==> src/rtl/multi_voice_synth.sv <==
// N-voice tone generator with a sequential mixer, fed by a one-entry config slot.
// Define MULTI_VOICE_SYNTH_SINE_EN to build the sine LUT; otherwise wave 3 falls back to triangle.
module multi_voice_synth #(
  parameter int NUM_VOICES = 3,
  parameter int PRD_W      = 32,
  parameter int AMP_W      = 4,
  parameter int SAMPLE_DIV = 256,
  localparam int VSEL_W    = (NUM_VOICES > 1) ? $clog2(NUM_VOICES) : 1,
  localparam int OUT_W     = AMP_W + $clog2(NUM_VOICES)
) (
  input  logic                  clk,
  input  logic                  reset_n,
  input  logic                  cfg_valid,
  output logic                  cfg_ready,
  input  logic [VSEL_W-1:0]     cfg_voice,
  input  logic [PRD_W-1:0]      cfg_period,
  input  logic [1:0]            cfg_wave,
  input  logic                  cfg_enable,
  output logic [OUT_W-1:0]      sample,
  output logic                  sample_valid,
  output logic [NUM_VOICES-1:0] active_voices
);

  localparam int STEP_W = PRD_W - 6;
  localparam int DIV_W  = $clog2(SAMPLE_DIV);
  localparam logic [AMP_W-1:0] AMP_MAX = '1;
  localparam logic [1:0] S_IDLE = 2'd0;
  localparam logic [1:0] S_ACC  = 2'd1;
  localparam logic [1:0] S_OUT  = 2'd2;

  logic [DIV_W-1:0]  divCnt_q;
  logic              tick;
  logic              pendValid_q;
  logic [VSEL_W-1:0] pendVoice_q;
  logic [STEP_W-1:0] pendStep_q;
  logic [1:0]        pendWave_q;
  logic              pendEnable_q;
  logic              unusedPeriodLsbs;

  logic [STEP_W-1:0]     step_q  [NUM_VOICES];
  logic [1:0]            wave_q  [NUM_VOICES];
  logic [NUM_VOICES-1:0] enable_q;
  logic [STEP_W-1:0]     cnt_q   [NUM_VOICES];
  logic [5:0]            phase_q [NUM_VOICES];
  logic [NUM_VOICES-1:0] applyHit;
  logic [AMP_W-1:0]      amp     [NUM_VOICES];
  logic [AMP_W-1:0]      snap_q  [NUM_VOICES];

  logic [1:0]        state_q, state_d;
  logic [VSEL_W-1:0] idx_q;
  logic [OUT_W-1:0]  acc_q, sample_q, accSum;
  logic              valid_q, lastIdx;

  // The period only matters in units of 64 clocks, so the low bits are dropped at the slot.
  assign unusedPeriodLsbs = ^cfg_period[5:0];
  assign tick             = (divCnt_q == DIV_W'(SAMPLE_DIV - 1));
  assign cfg_ready        = ~pendValid_q;

  always_ff @(posedge clk or negedge reset_n) begin
    if (!reset_n) begin
      divCnt_q <= '0;
    end else if (tick) begin
      divCnt_q <= '0;
    end else begin
      divCnt_q <= divCnt_q + 1'b1;
    end
  end

  always_ff @(posedge clk or negedge reset_n) begin
    if (!reset_n) begin
      pendValid_q  <= 1'b0;
      pendVoice_q  <= '0;
      pendStep_q   <= '0;
      pendWave_q   <= '0;
      pendEnable_q <= 1'b0;
    end else if (cfg_valid && cfg_ready) begin
      pendValid_q  <= 1'b1;
      pendVoice_q  <= cfg_voice;
      pendStep_q   <= cfg_period[PRD_W-1:6];
      pendWave_q   <= cfg_wave;
      pendEnable_q <= cfg_enable;
    end else if (tick) begin
      pendValid_q  <= 1'b0;
    end
  end

`ifdef MULTI_VOICE_SYNTH_SINE_EN
  function automatic int sineQuarter(input int k);
    case (k)
      0: return 0;      1: return 6424;   2: return 12785;  3: return 19024;
      4: return 25080;  5: return 30894;  6: return 36410;  7: return 41576;
      8: return 46341;  9: return 50661;  10: return 54492; 11: return 57798;
      12: return 60548; 13: return 62714; 14: return 64277; 15: return 65220;
      default: return 65536;
    endcase
  endfunction

  // sin is stored as a Q16 quarter wave; the full cycle is rebuilt by mirroring and negation.
  function automatic logic [AMP_W-1:0] sineEntry(input int p);
    int     k, s;
    longint num;
    k = p % 16;
    if (((p / 16) % 2) == 1) k = 16 - k;
    s = sineQuarter(k);
    if (p >= 32) s = -s;
    num = longint'((1 << AMP_W) - 1) * longint'(65536 + s) + 64'sd65536;
    return AMP_W'(num / 64'sd131072);
  endfunction

  logic [AMP_W-1:0] sineLut [64];
  always_comb begin
    for (int g = 0; g < 64; g++) sineLut[g] = sineEntry(g);
  end
`endif

  function automatic logic [AMP_W-1:0] waveAmp(input logic [1:0] wave, input logic [5:0] p);
    case (wave)
      2'd0:    return p[5] ? AMP_MAX : '0;
      2'd1:    return p[5 -: AMP_W];
      default: return p[5] ? ~p[4 -: AMP_W] : p[4 -: AMP_W];
    endcase
  endfunction

  always_comb begin
    for (int i = 0; i < NUM_VOICES; i++) begin
      applyHit[i] = tick && pendValid_q && (pendVoice_q == VSEL_W'(i));
      amp[i]      = '0;
      if (enable_q[i] && (step_q[i] != '0)) begin
        amp[i] = waveAmp(wave_q[i], phase_q[i]);
`ifdef MULTI_VOICE_SYNTH_SINE_EN
        if (wave_q[i] == 2'd3) amp[i] = sineLut[phase_q[i]];
`endif
      end
    end
  end

  always_ff @(posedge clk or negedge reset_n) begin
    if (!reset_n) begin
      enable_q <= '0;
      for (int i = 0; i < NUM_VOICES; i++) begin
        step_q[i]  <= '0;
        wave_q[i]  <= '0;
        cnt_q[i]   <= '0;
        phase_q[i] <= '0;
      end
    end else begin
      for (int i = 0; i < NUM_VOICES; i++) begin
        if (applyHit[i]) begin
          step_q[i]   <= pendStep_q;
          wave_q[i]   <= pendWave_q;
          enable_q[i] <= pendEnable_q;
          cnt_q[i]    <= '0;
          phase_q[i]  <= '0;
        end else if (step_q[i] != '0) begin
          if (cnt_q[i] == step_q[i] - 1'b1) begin
            cnt_q[i]   <= '0;
            phase_q[i] <= phase_q[i] + 6'd1;
          end else begin
            cnt_q[i]   <= cnt_q[i] + 1'b1;
          end
        end
      end
    end
  end

  assign lastIdx = (idx_q == VSEL_W'(NUM_VOICES - 1));
  assign accSum  = acc_q + OUT_W'(snap_q[idx_q]);

  always_comb begin
    state_d = state_q;
    case (state_q)
      S_IDLE:  if (tick) state_d = S_ACC;
      S_ACC:   if (lastIdx) state_d = S_OUT;
      default: state_d = S_IDLE;
    endcase
  end

  // The final sum is registered on leaving ACC so the strobe coincides with the OUT cycle.
  always_ff @(posedge clk or negedge reset_n) begin
    if (!reset_n) begin
      state_q  <= S_IDLE;
      idx_q    <= '0;
      acc_q    <= '0;
      sample_q <= '0;
      valid_q  <= 1'b0;
      for (int i = 0; i < NUM_VOICES; i++) snap_q[i] <= '0;
    end else begin
      state_q <= state_d;
      valid_q <= 1'b0;
      if (state_q == S_IDLE && tick) begin
        for (int i = 0; i < NUM_VOICES; i++) snap_q[i] <= amp[i];
        acc_q <= '0;
        idx_q <= '0;
      end else if (state_q == S_ACC) begin
        acc_q <= accSum;
        idx_q <= idx_q + VSEL_W'(1);
        if (lastIdx) begin
          sample_q <= accSum;
          valid_q  <= 1'b1;
        end
      end
    end
  end

  assign sample        = sample_q;
  assign sample_valid  = valid_q;
  assign active_voices = enable_q;

endmodule
==> config.mk <==
export PLATFORM = asap7
export DESIGN_NAME = multi_voice_synth
export DESIGN_NICKNAME = d
export VERILOG_FILES = /design/src/rtl/multi_voice_synth.sv
export SDC_FILE = /design/constraint.sdc
export NUM_CORES = 1
export LEC_CHECK = 0
export BUFFER_PORTS_ARGS = -buffer_cell BUFx2_ASAP7_75t_R
export CORE_MARGIN = 1
export CORE_UTILIZATION = 44
export CORNER = BC
export DETAILED_ROUTE_END_ITERATION = 16
export HOLD_SLACK_MARGIN = 2.0
export PLACE_DENSITY = 0.71
export SYNTH_ARGS = -nofsm -noshare
export SYNTH_HDL_FRONTEND = slang
export SYNTH_SLANG_ARGS = --single-unit
export TNS_END_PERCENT = 30
==> constraint.sdc <==
# times in ps, capacitances in fF
create_clock -name clk -period 685 [get_ports clk]
set_input_delay 137 -clock clk [delete_from_list [all_inputs] [get_ports clk]]
set_output_delay 137 -clock clk [all_outputs]
set_load 2 [all_outputs]
; Word-level counts from Yosys, hierarchy flattened
; Cells that the tools add are included.
[op_classes]
addsub = 12
n_mul = 0
div_mod_pow = 0
n_lt_le_gt_ge = 1
n_eq_ne = 13
n_shift = 0
muxes = 46
bitwise = 6
reduce_logical = 30
[ops]
columns = op, n
row1 = 26-bit 2-to-1 mux, 9
row2 = "26-bit by 1-bit adder with 26-bit output, second input constant", 3
row3 = 26-bit equality test, 3
row4 = 26-bit nonzero test, 3
row5 = "26-bit by 1-bit subtractor with 26-bit output, second input constant", 3
row6 = 6-bit 2-to-1 mux, 11
row7 = 4-bit 2-to-1 mux, 11
row8 = 4-bit one-hot mux with 2 select lines, 3
row9 = "6-bit by 1-bit adder with 6-bit output, second input constant", 3
row10 = 2-bit nonzero test, 8
row11 = 4-bit inverter, 3
row12 = "2-bit by 1-bit equality test with 1-bit output, second input constant", 5
row13 = 2-bit logical NOT, 5
row14 = 1-bit logical AND, 9
row15 = "8-bit by 1-bit adder with 8-bit output, second input constant", 1
row16 = 4-bit binary-select mux with 2-bit select, 1
row17 = "8-bit equality test, second input constant", 1
row18 = 2-bit 2-to-1 mux, 4
row19 = 8-bit 2-to-1 mux, 1
row20 = 2-bit AND reduction, 4
row21 = 6-bit by 4-bit adder with 6-bit output, 1
row22 = 1-bit 2-to-1 mux, 5
row23 = "2-bit equality test, second input constant", 2
row24 = "2-bit != test, second input constant", 2
row25 = 6 further kinds, 7
[word_totals]
register_bits = 252
latchBits = 0
mem_bits_rw = 0
romBits = 0
elab_cells = 137
n_memories = 0

; Longest topological paths before layout
; Gate-level depths: netlist of run 1.
[depth]
word_depth = 7
ltp_mapped = 12
mapped_depth_nobuf = 11

; Worst setup path after synthesis of run 1
; OpenSTA, ideal clock, no wires.
[synth_timing]
path_type = reg-to-reg
startpoint = reg step_q[27] in the netlist's numbering
endpoint = reg cnt_q[50] in the netlist's numbering
arrival_time_ps = 315.0
t_required_ps = 679.6
path_slack_ps = 364.5
path_stages_with_launch = 11
path_buffers = 2
period_less_slack_ps = 320.5
path_cell_list = DFFASRHQNx1 > AND5x2 > BUFx6f > AND5x1 > XNOR2x2 > OR5x1 > OR4x1 > OR4x1 > BUFx3 > OA211x2 > AO21x1
[synth_via]
elab_chain_len = 5
word_cells_on_any_way = 7
[synth_lines]
columns = item, line_no
row1 = start: declaration, 40  ; logic [STEP_W-1:0] step_q [NUM_VOICES];
row2 = start signal: indexed assignment, 149  ; step_q[i] <= pendStep_q;
row3 = 26-bit by 1-bit subtractor with 26-bit output, 155  ; if (cnt_q[i] == step_q[i] - 1'b1) begin
row4 = 26-bit equality test, 155
row5 = 26-bit 2-to-1 mux, 155
row6 = 26-bit 2-to-1 mux, 154  ; end else if (step_q[i] != '0) begin
row7 = 26-bit 2-to-1 mux, 148  ; if (applyHit[i]) begin
row8 = end signal: indexed assignment, 159  ; cnt_q[i] <= cnt_q[i] + 1'b1;
row9 = end: declaration, 43  ; logic [STEP_W-1:0] cnt_q [NUM_VOICES];
; Several ways; a longest one is shown, not always the timed one. The select of a mux whose other input is x is not followed.
; A chain may end at the register's enable or synchronous reset.

; Final worst setup path of run 1
[layout_timing]
startpoint = reg step_q[28] in the netlist's numbering
endpoint = reg cnt_q[50] in the netlist's numbering
; Same word-level chain as after synthesis.

==> impl_metrics.csv, run 1 <==
group,metric,value,unit
outcome,outcome,"finished clean",
floorplanning,start_util,44.6,%
grt,grt_pass1_wl,7.95,mm
route,drtPass1Iterations,4,
route,drtAntennaViolNets,0,
clock_network,hold_buffers,0,
floorplanning,fp.coreArea,557,um^2
layout,area_delta_synth_final,7.58,%
synthesis,ys_async_sr_fraction,100,%
route,m3_length,2.56,mm
layout,fillers,2662,
min_path,hold_class,"reg -> reg",
synthesis,synthCells,1747,
clock_network,cts_setup_buffers,0,
flow_run,cap_viol_max_count,0,
pwr,power.share.combinational,5.4,%
synthesis,yosysWarningCount,1,
clock_network,cts_resized,0,
sta,finalSetupTns,0,ps
layout,num_antenna_cells,0,
sta,rsz0062_at_grt,"no",
pwr,power_frac_clock,53.0,%
synthesis,yosysSeqAreaShare,38.4,%
route,wl_m4,397,um
synthesis,synth.distinct_cells,47,
pwr,leakagePower,149,nW
pwr,swShare,31.7,%
synthesis,avgSynthCellArea,0.142,um^2
sta,finalHoldViolCount,0,
worst_setup_path,required,745,ps
sta,worst_pin_slew,252,ps
place,place_congestion,0.577,
sta,skew,7.59,ps
floorplanning,num_rows,87,
layout,nNetsFinal,2012,
clock_network,cts_max_level,1,
route,vias_per_cell,8.03,
pwr,pwr-share-seq,41.6,%
worst_setup_path,startpoint_type,"flop",
clock_network,clockBufferDepth,3,
synthesis,synth_seq_cells,252,
clock_network,clkTransAtPathRegs,16,ps
sta,slew_headroom,21.2,%
floorplanning,io_pins,51,
pwr,p_int,0.000585,W
route,top_layer_used,"M5",
grt,first_global_vias,15300,
pwr,power.total,0.000857,W
sta,final_max_slew_viol_count,0,
worst_setup_path,worst_ep_arrival_time,484,ps
grt,grt_max_degree,96,
synthesis,netlist_area,249,um^2
floorplanning,die_w,25.8,um
grt,track_usage,8.96,%
place,hpwl,3.69,mm
clock_network,cts_tree,"done",
synthesis,yosys_most_used_dff,"DFFASRHQNx1",
pwr,power_density,3200,mW/mm^2
worst_setup_path,end_kind,"flop",
floorplanning,die_area,664,um^2
route,wl_per_cell,2.36,um
pwr,ir_drop,0.00172,V
route,vias,17300,
route,routed_wl,5.08,mm
worst_setup_path,r2r_cells,8,
worst_setup_path,cp_max_fo,33,
route,drt_iter0_drc,611,
sta,setup_viol,0,
route,drt-m2-wl,2.01,mm
sta,finalCritPeriodShare,62.0,%
clock_network,cts_buffers,16,
worst_setup_path,crit_type,"reg -> reg",
min_path,whs_path_depth,1,
floorplanning,fp.dieH,25.8,um
layout,drive_gt1_share,26.8,%
grt,grt_overflow,0,
clock_network,root_buffer,"BUFx8",
sta,fmax,2.36,GHz
pwr,switchingPower,0.000272,W
route,drcViolationCount,0,
place,port_buffers,44,
sta,period_minus_slack,425,ps
clock_network,worstSkewPairLatency,68,ps
clock_network,clock-sinks,252,
## sequential cells by signal (all words and copies together) (netlist names)
signal / cells
pendVoice_q: 2
pendValid_q: 1
acc_q: 6
pendStep_q: 26
idx_q: 2
pendWave_q: 2
pendEnable_q: 1
active_voices: 3
sample: 6
divCnt_q: 8
state_q: 2
sample_valid: 1
phase_q: 18
step_q: 78
wave_q: 6
snap_q: 12
cnt_q: 78
## power groups by stage
| stage | combinational [W] | clock (W) | sequential [W] |
|---|---|---|---|
| global placement | 0.0000452 | 0 | 0.000365 |
| detailed placement | 0.0000458 | 0 | 0.000364 |
| CTS | 0.0000459 | 0.000460 | 0.000357 |
| finish | 0.0000463 | 0.000454 | 0.000356 |
| global route | 0.0000496 | 0.000476 | 0.000357 |
| floorplan | 0.0000284 | 0 | 0.000357 |
## cell usage after synthesis (all sizes together), types with 59 or more instances
cell type    n  share of area, %
DFFASRHQN  252                38
AND2       155               5.5
INV        129               2.3
AND3       119               4.2
BUF         99               3.2
NOR2        97               3.4
XNOR2       97               6.3
AO21        96               3.4
AOI21       93               4.4
OR3         83               2.9
AND4        72               3.0
OA21        65               2.7
NAND2       59               2.1
## worst paths after layout
kind                            startpoint     endpoint  slack, ps
worst max-delay path            step_q[28]    cnt_q[50]        260
worst min-delay path             snap_q[6]    snap_q[6]         38
worst max register to register  step_q[28]    cnt_q[50]        260
worst min register to register   snap_q[6]    snap_q[6]         38
max in group asynchronous          reset_n  pendValid_q        449
min in group asynchronous          reset_n    cnt_q[37]         93
## worst max-delay path: stages, from the launching register on
cell and delay, ps:
DFFASRHQNx1 62, AND5x2 50, AND5x2 41, AND3x1 25, XNOR2x2 27, OR4x1 29, OR4x1 91, OA211x2 66
AO21x1 18
## cells by family after synthesis
kind of cell	Yosys count	share of synthesized area (%)
xor gates and xnor gates	155	10.0
and+or+nand+nor	737	28.6
DFF	252	38.4
AOI/OAI and AO/OA	370	17.2
adders and majority gates	4	0.299
buffers and inverters	228	5.45
other	1	0.0176
## cells in the final DEF, fill, tap and decap left out, types with 5 or more instances in the layout
cell type | Yosys | final
OR2x2 | 17 | 17
AO221x1 | 8 | 8
AND5x1 | 34 | 34
NOR3x1 | 21 | 21
OR5x1 | 26 | 26
OR4x1 | 35 | 35
BUFx3 | 9 | 6
AO21x2 | 5 | 5
XNOR2x2 | 97 | 97
OA31x2 | 6 | 6
AO222x2 | 6 | 6
TIEHIx1 | 1 | 252
AND4x1 | 71 | 71
BUFx8 | 0 | 5
NAND3x1 | 15 | 15
XOR2x2 | 58 | 58
DFFASRHQNx1 | 252 | 252
AO32x1 | 10 | 10
OR3x1 | 83 | 83
OA21x2 | 65 | 65
AO31x2 | 5 | 5
BUFx16f | 0 | 14
NAND2x1 | 58 | 58
AND3x1 | 118 | 118
INVx1 | 129 | 129
AOI21x1 | 93 | 93
AO21x1 | 91 | 91
BUFx2 | 82 | 43
OAI21x1 | 29 | 29
NOR2x1 | 97 | 97
INVx5 | 0 | 6
OAI22x1 | 15 | 15
OA211x2 | 18 | 18
AND2x2 | 155 | 155
## per-layer routing
layer / track usage [%] / vias to the layer above
M3: 18.4 / 955
M6: 0 / 0
M5: 1.51 / 0
M2: 22.4 / 9919
M1: - / 6344
M4: 1.28 / 66
M7: 0 / -
## per-stage QoR
step	std cells	util (%)	setup slack [ps]	area (um^2)	hold WS [ps]
finish	2153	48.0	260	267	37.6
global route	2153	48.0	256	267	38.2
CTS	2153	48.0	270	267	37.8
detailed placement	2125	46.8	274	261	37.7
global placement	2125	46.8	278	261	37.4
floorplan	1998	-	365	260	36.2
## area by class of cell
cell class / count / area, um^2 / area share [%]
flip-flops and latches: 252 / 95.5 / 35.7
inverters: 129 / 5.64 / 2.11
well taps: 174 / 5.07 / 1.90
clock inverters: 8 / 1.02 / 0.382
repair buffers: 52 / 4.07 / 1.52
multi-input cells: 1266 / 139 / 52.2
tie cells: 252 / 11.0 / 4.12
clock buffers: 20 / 5.60 / 2.09
No activity file was read; power rests on OpenSTA's default activity.
==> run 2: changes to the inputs <==
--- a/config.mk
+++ b/config.mk
@@ -5,6 +5,7 @@
 export SDC_FILE = /design/constraint.sdc
 export NUM_CORES = 1
 export LEC_CHECK = 0
+export ABC_AREA = 1
 export BUFFER_PORTS_ARGS = -buffer_cell BUFx2_ASAP7_75t_R
 export CORE_MARGIN = 1
 export CORE_UTILIZATION = 44
==> constraint.sdc (replaced) <==
# times in ps, capacitances in fF
create_clock -name clk -period 412 [get_ports clk]
set_input_delay 82.4 -clock clk [delete_from_list [all_inputs] [get_ports clk]]
set_output_delay 82.4 -clock clk [all_outputs]
set_load 2 [all_outputs]
==> impl_metrics.csv, run 2 <==
group,metric,value,unit
pwr,ir_drop,0.00400,V
sta,finalCritPeriodShare,92.4,%
clock_network,clockBufferDepth,3,
worst_setup_path,crit_chain,"NAND2x2, NOR2x2, NAND2x2, NOR2x2, NAND3x2, NOR2x2, NAND2x1, NOR2x1, INVx1, AO21x1, INVx1, NAND2x1, OAI21x1",
layout,largestRegisters,"cnt_q x78, step_q x78, pendStep_q x26",
worst_setup_path,cp_max_fo,12,
sta,period_minus_slack,381,ps
outcome,outcome,"finished clean",
sta,rsz0062_at_grt,"no",
grt,use_m2,20.6,%
layout,drive_gt1_share,15.7,%
floorplanning,start_util,44.3,%
grt,grt_overflow,0,
grt,m3_usage,18.8,%
layout,area_delta_synth_final,8.65,%
floorplanning,num_rows,91,
route,drtAntennaViolNets,0,
worst_setup_path,crit_type,"reg -> reg",
worst_setup_path,startpoint_type,"flop",
sta,finalHoldViolCount,0,
pwr,power_frac_clock,47.1,%
layout,layout.cells.most_common,"NOR2x1",
clock_network,clock-sinks,252,
worst_setup_path,worst_ep_arrival_time,440,ps
place,port_buffers,44,
clock_network,cts_tree,"done",
floorplanning,die_area,712,um^2
grt,grt_pass1_wl,8.03,mm
grt,track_usage,8.63,%
sta,worst_pin_slew,183,ps
pwr,power_density,5470,mW/mm^2
synthesis,ys_async_sr_fraction,100,%
sta,slew_headroom,42.9,%
synthesis,synth.distinct_cells,35,
sta,skew,7.36,ps
pwr,power.share.combinational,11.7,%
synthesis,synthCells,2020,
layout,nNetsFinal,2330,
synthesis,post-synth-top-area-fraction,35.6,%
route,vias,17100,
route,vias_per_cell,6.92,
worst_setup_path,crit_path_max_incr_delay,64,ps
floorplanning,fp.coreArea,605,um^2
synthesis,synth_seq_cells,252,
synthesis,yosysMostFrequentCell,"NOR2x1",
floorplanning,fp.dieH,26.7,um
synthesis,synth_top_cell_by_area,"DFFASRHQNx1",
place,postPlaceCellArea,285,um^2
worst_setup_path,required,471,ps
pwr,p_int,0.00106,W
layout,finalInstanceArea,291,um^2
synthesis,ys_top_cells_by_count,"340 x NOR2x1, 279 x NAND2x1, 266 x INVx1",
worst_setup_path,end_kind,"flop",
sta,finalSetupTns,0,ps
grt,gr-usage-m4,1.15,%
clock_network,hold_buffers,0,
worst_setup_path,worst_path_max_delay_cell,"DFFASRHQNx1",
sta,setup_viol,0,
route,drcViolationCount,0,
clock_network,clkTransAtPathRegs,14,ps
route,wl_per_cell,2.06,um
flow_run,cap_viol_max_count,0,
pwr,pwr-share-seq,41.1,%
sta,final_max_slew_viol_count,0,
floorplanning,io_pins,51,
pwr,switchingPower,0.000530,W
route,routed_wl,5.10,mm
layout,post-route-util,48.2,%
place,post-place-ws,36.7,ps
place,place_congestion,0.588,
pwr,swShare,33.3,%
clock_network,cts_resized,0,
grt,busiest_layer,"M2",
synthesis,yosysWarningCount,1,
layout,layout_common_cells,"338 x NOR2x1, 279 x NAND2x1, 266 x INVx1",
min_path,hold_class,"in -> async",
route,drt_iter0_drc,402,
pwr,leakagePower,157,nW
clock_network,worstSkewPairLatency,67,ps
synthesis,netlist_area,268,um^2
synthesis,yosysSeqAreaShare,35.6,%
sta,fin_ws,31.2,ps
synthesis,ys_top_cells_by_area,"DFFASRHQNx1 36%, NOR2x1 11%, NAND2x1 9.1%",
grt,grt_max_degree,67,
clock_network,cts_buffers,16,
place,hpwl,4.00,mm
synthesis,avgSynthCellArea,0.133,um^2
route,drtPass1Iterations,4,
layout,num_antenna_cells,0,
synthesis,yosys_most_used_dff,"DFFASRHQNx1",
sta,fmax,2.63,GHz
clock_network,cts_setup_buffers,0,
worst_setup_path,path_delay_family,"simple AND/OR/NAND/NOR gates",
clock_network,root_buffer,"BUFx8",
grt,first_global_vias,15800,
worst_setup_path,path_common_cell,"NOR2x2",
floorplanning,die_w,26.7,um
clock_network,cts_max_level,1,
worst_setup_path,worst-path-buf-inv,2,
## run 2: cell count changes after synthesis, sizes merged, moves of 59 or more
cell,before,now
AND3,119,53
OR3,83,1
NAND3,15,74
AND2,155,37
NAND2,59,287
OAI21,29,102
AO21,96,163
AND4,72,7
XOR2,58,133
INV,129,268
NOR2,97,359
## run 2: logic make-up after synthesis
group                      share of synthesized area (%)
and+or+nand+nor                                     32.3
adders and majority gates                          0.228
AOI/OAI and AO/OA                                   14.9
buffers and inverters                               6.45
other                                             0.0163
xor gates and xnor gates                            10.5
DFF                                                 35.6
## run 2: path summary, 6_finish.rpt
path,from,end,slack (ps),cells past startpoint
min in group clk,cfg_period[31],pendStep_q[25],26,2
worst min register to register,divCnt_q[0],divCnt_q[0],37,0
worst max-delay path,step_q[0],cnt_q[7],31,13
worst max register to register,step_q[0],cnt_q[7],31,13
worst min-delay path,reset_n,acc_q[4],21,1
max in group asynchronous,reset_n,cnt_q[7],257,2
## run 2: worst register-to-register path, stage delays in order (launching register included)
cell	delay (ps)
DFFASRHQNx1	64
NAND2x2	26
NOR2x2	26
NAND2x2	35
NOR2x2	29
NAND3x2	24
NOR2x2	14
NAND2x1	12
NOR2x1	20
INVx1	23
AO21x1	19
INVx1	42
NAND2x1	29
OAI21x1	11
## run 2: final cells by class
class	instances	area, um^2
Tie cell	252	11.0
Inverter	268	11.8
Multi-Input combinational cell	1428	155
Sequential cell	252	95.5
Timing Repair Buffer	69	5.79
Clock buffer	21	5.73
Clock inverter	7	0.831
Tap cell	182	5.31
Fill cell	3008	314
## run 2: stage by stage
step           cells  total power (W)  hold WS, ps
6_report        2479          0.00159         20.9
5_1_grt         2479          0.00164         20.2
4_1_cts         2479          0.00160         23.9
3_5_place_dp    2451         0.000856         38.0
3_3_place_gp    2451         0.000854         36.8
2_1_floorplan   2271         0.000781         35.1
## run 2: power groups by stage
stage | logic, W | clock network, W | registers, W
5_1_grt | 0.000197 | 0.000786 | 0.000658
4_1_cts | 0.000187 | 0.000760 | 0.000657
3_3_place_gp | 0.000185 | 0 | 0.000669
6_report | 0.000187 | 0.000751 | 0.000655
2_1_floorplan | 0.000129 | 0 | 0.000652
3_5_place_dp | 0.000186 | 0 | 0.000669
## run 2: metal layers
metal | routed length, um | vias up
M1 | - | 6643
M7 | 0 | -
M4 | 375 | 73
M3 | 2680 | 697
M5 | 87 | 0
M2 | 1960 | 9736
M6 | 0 | 0
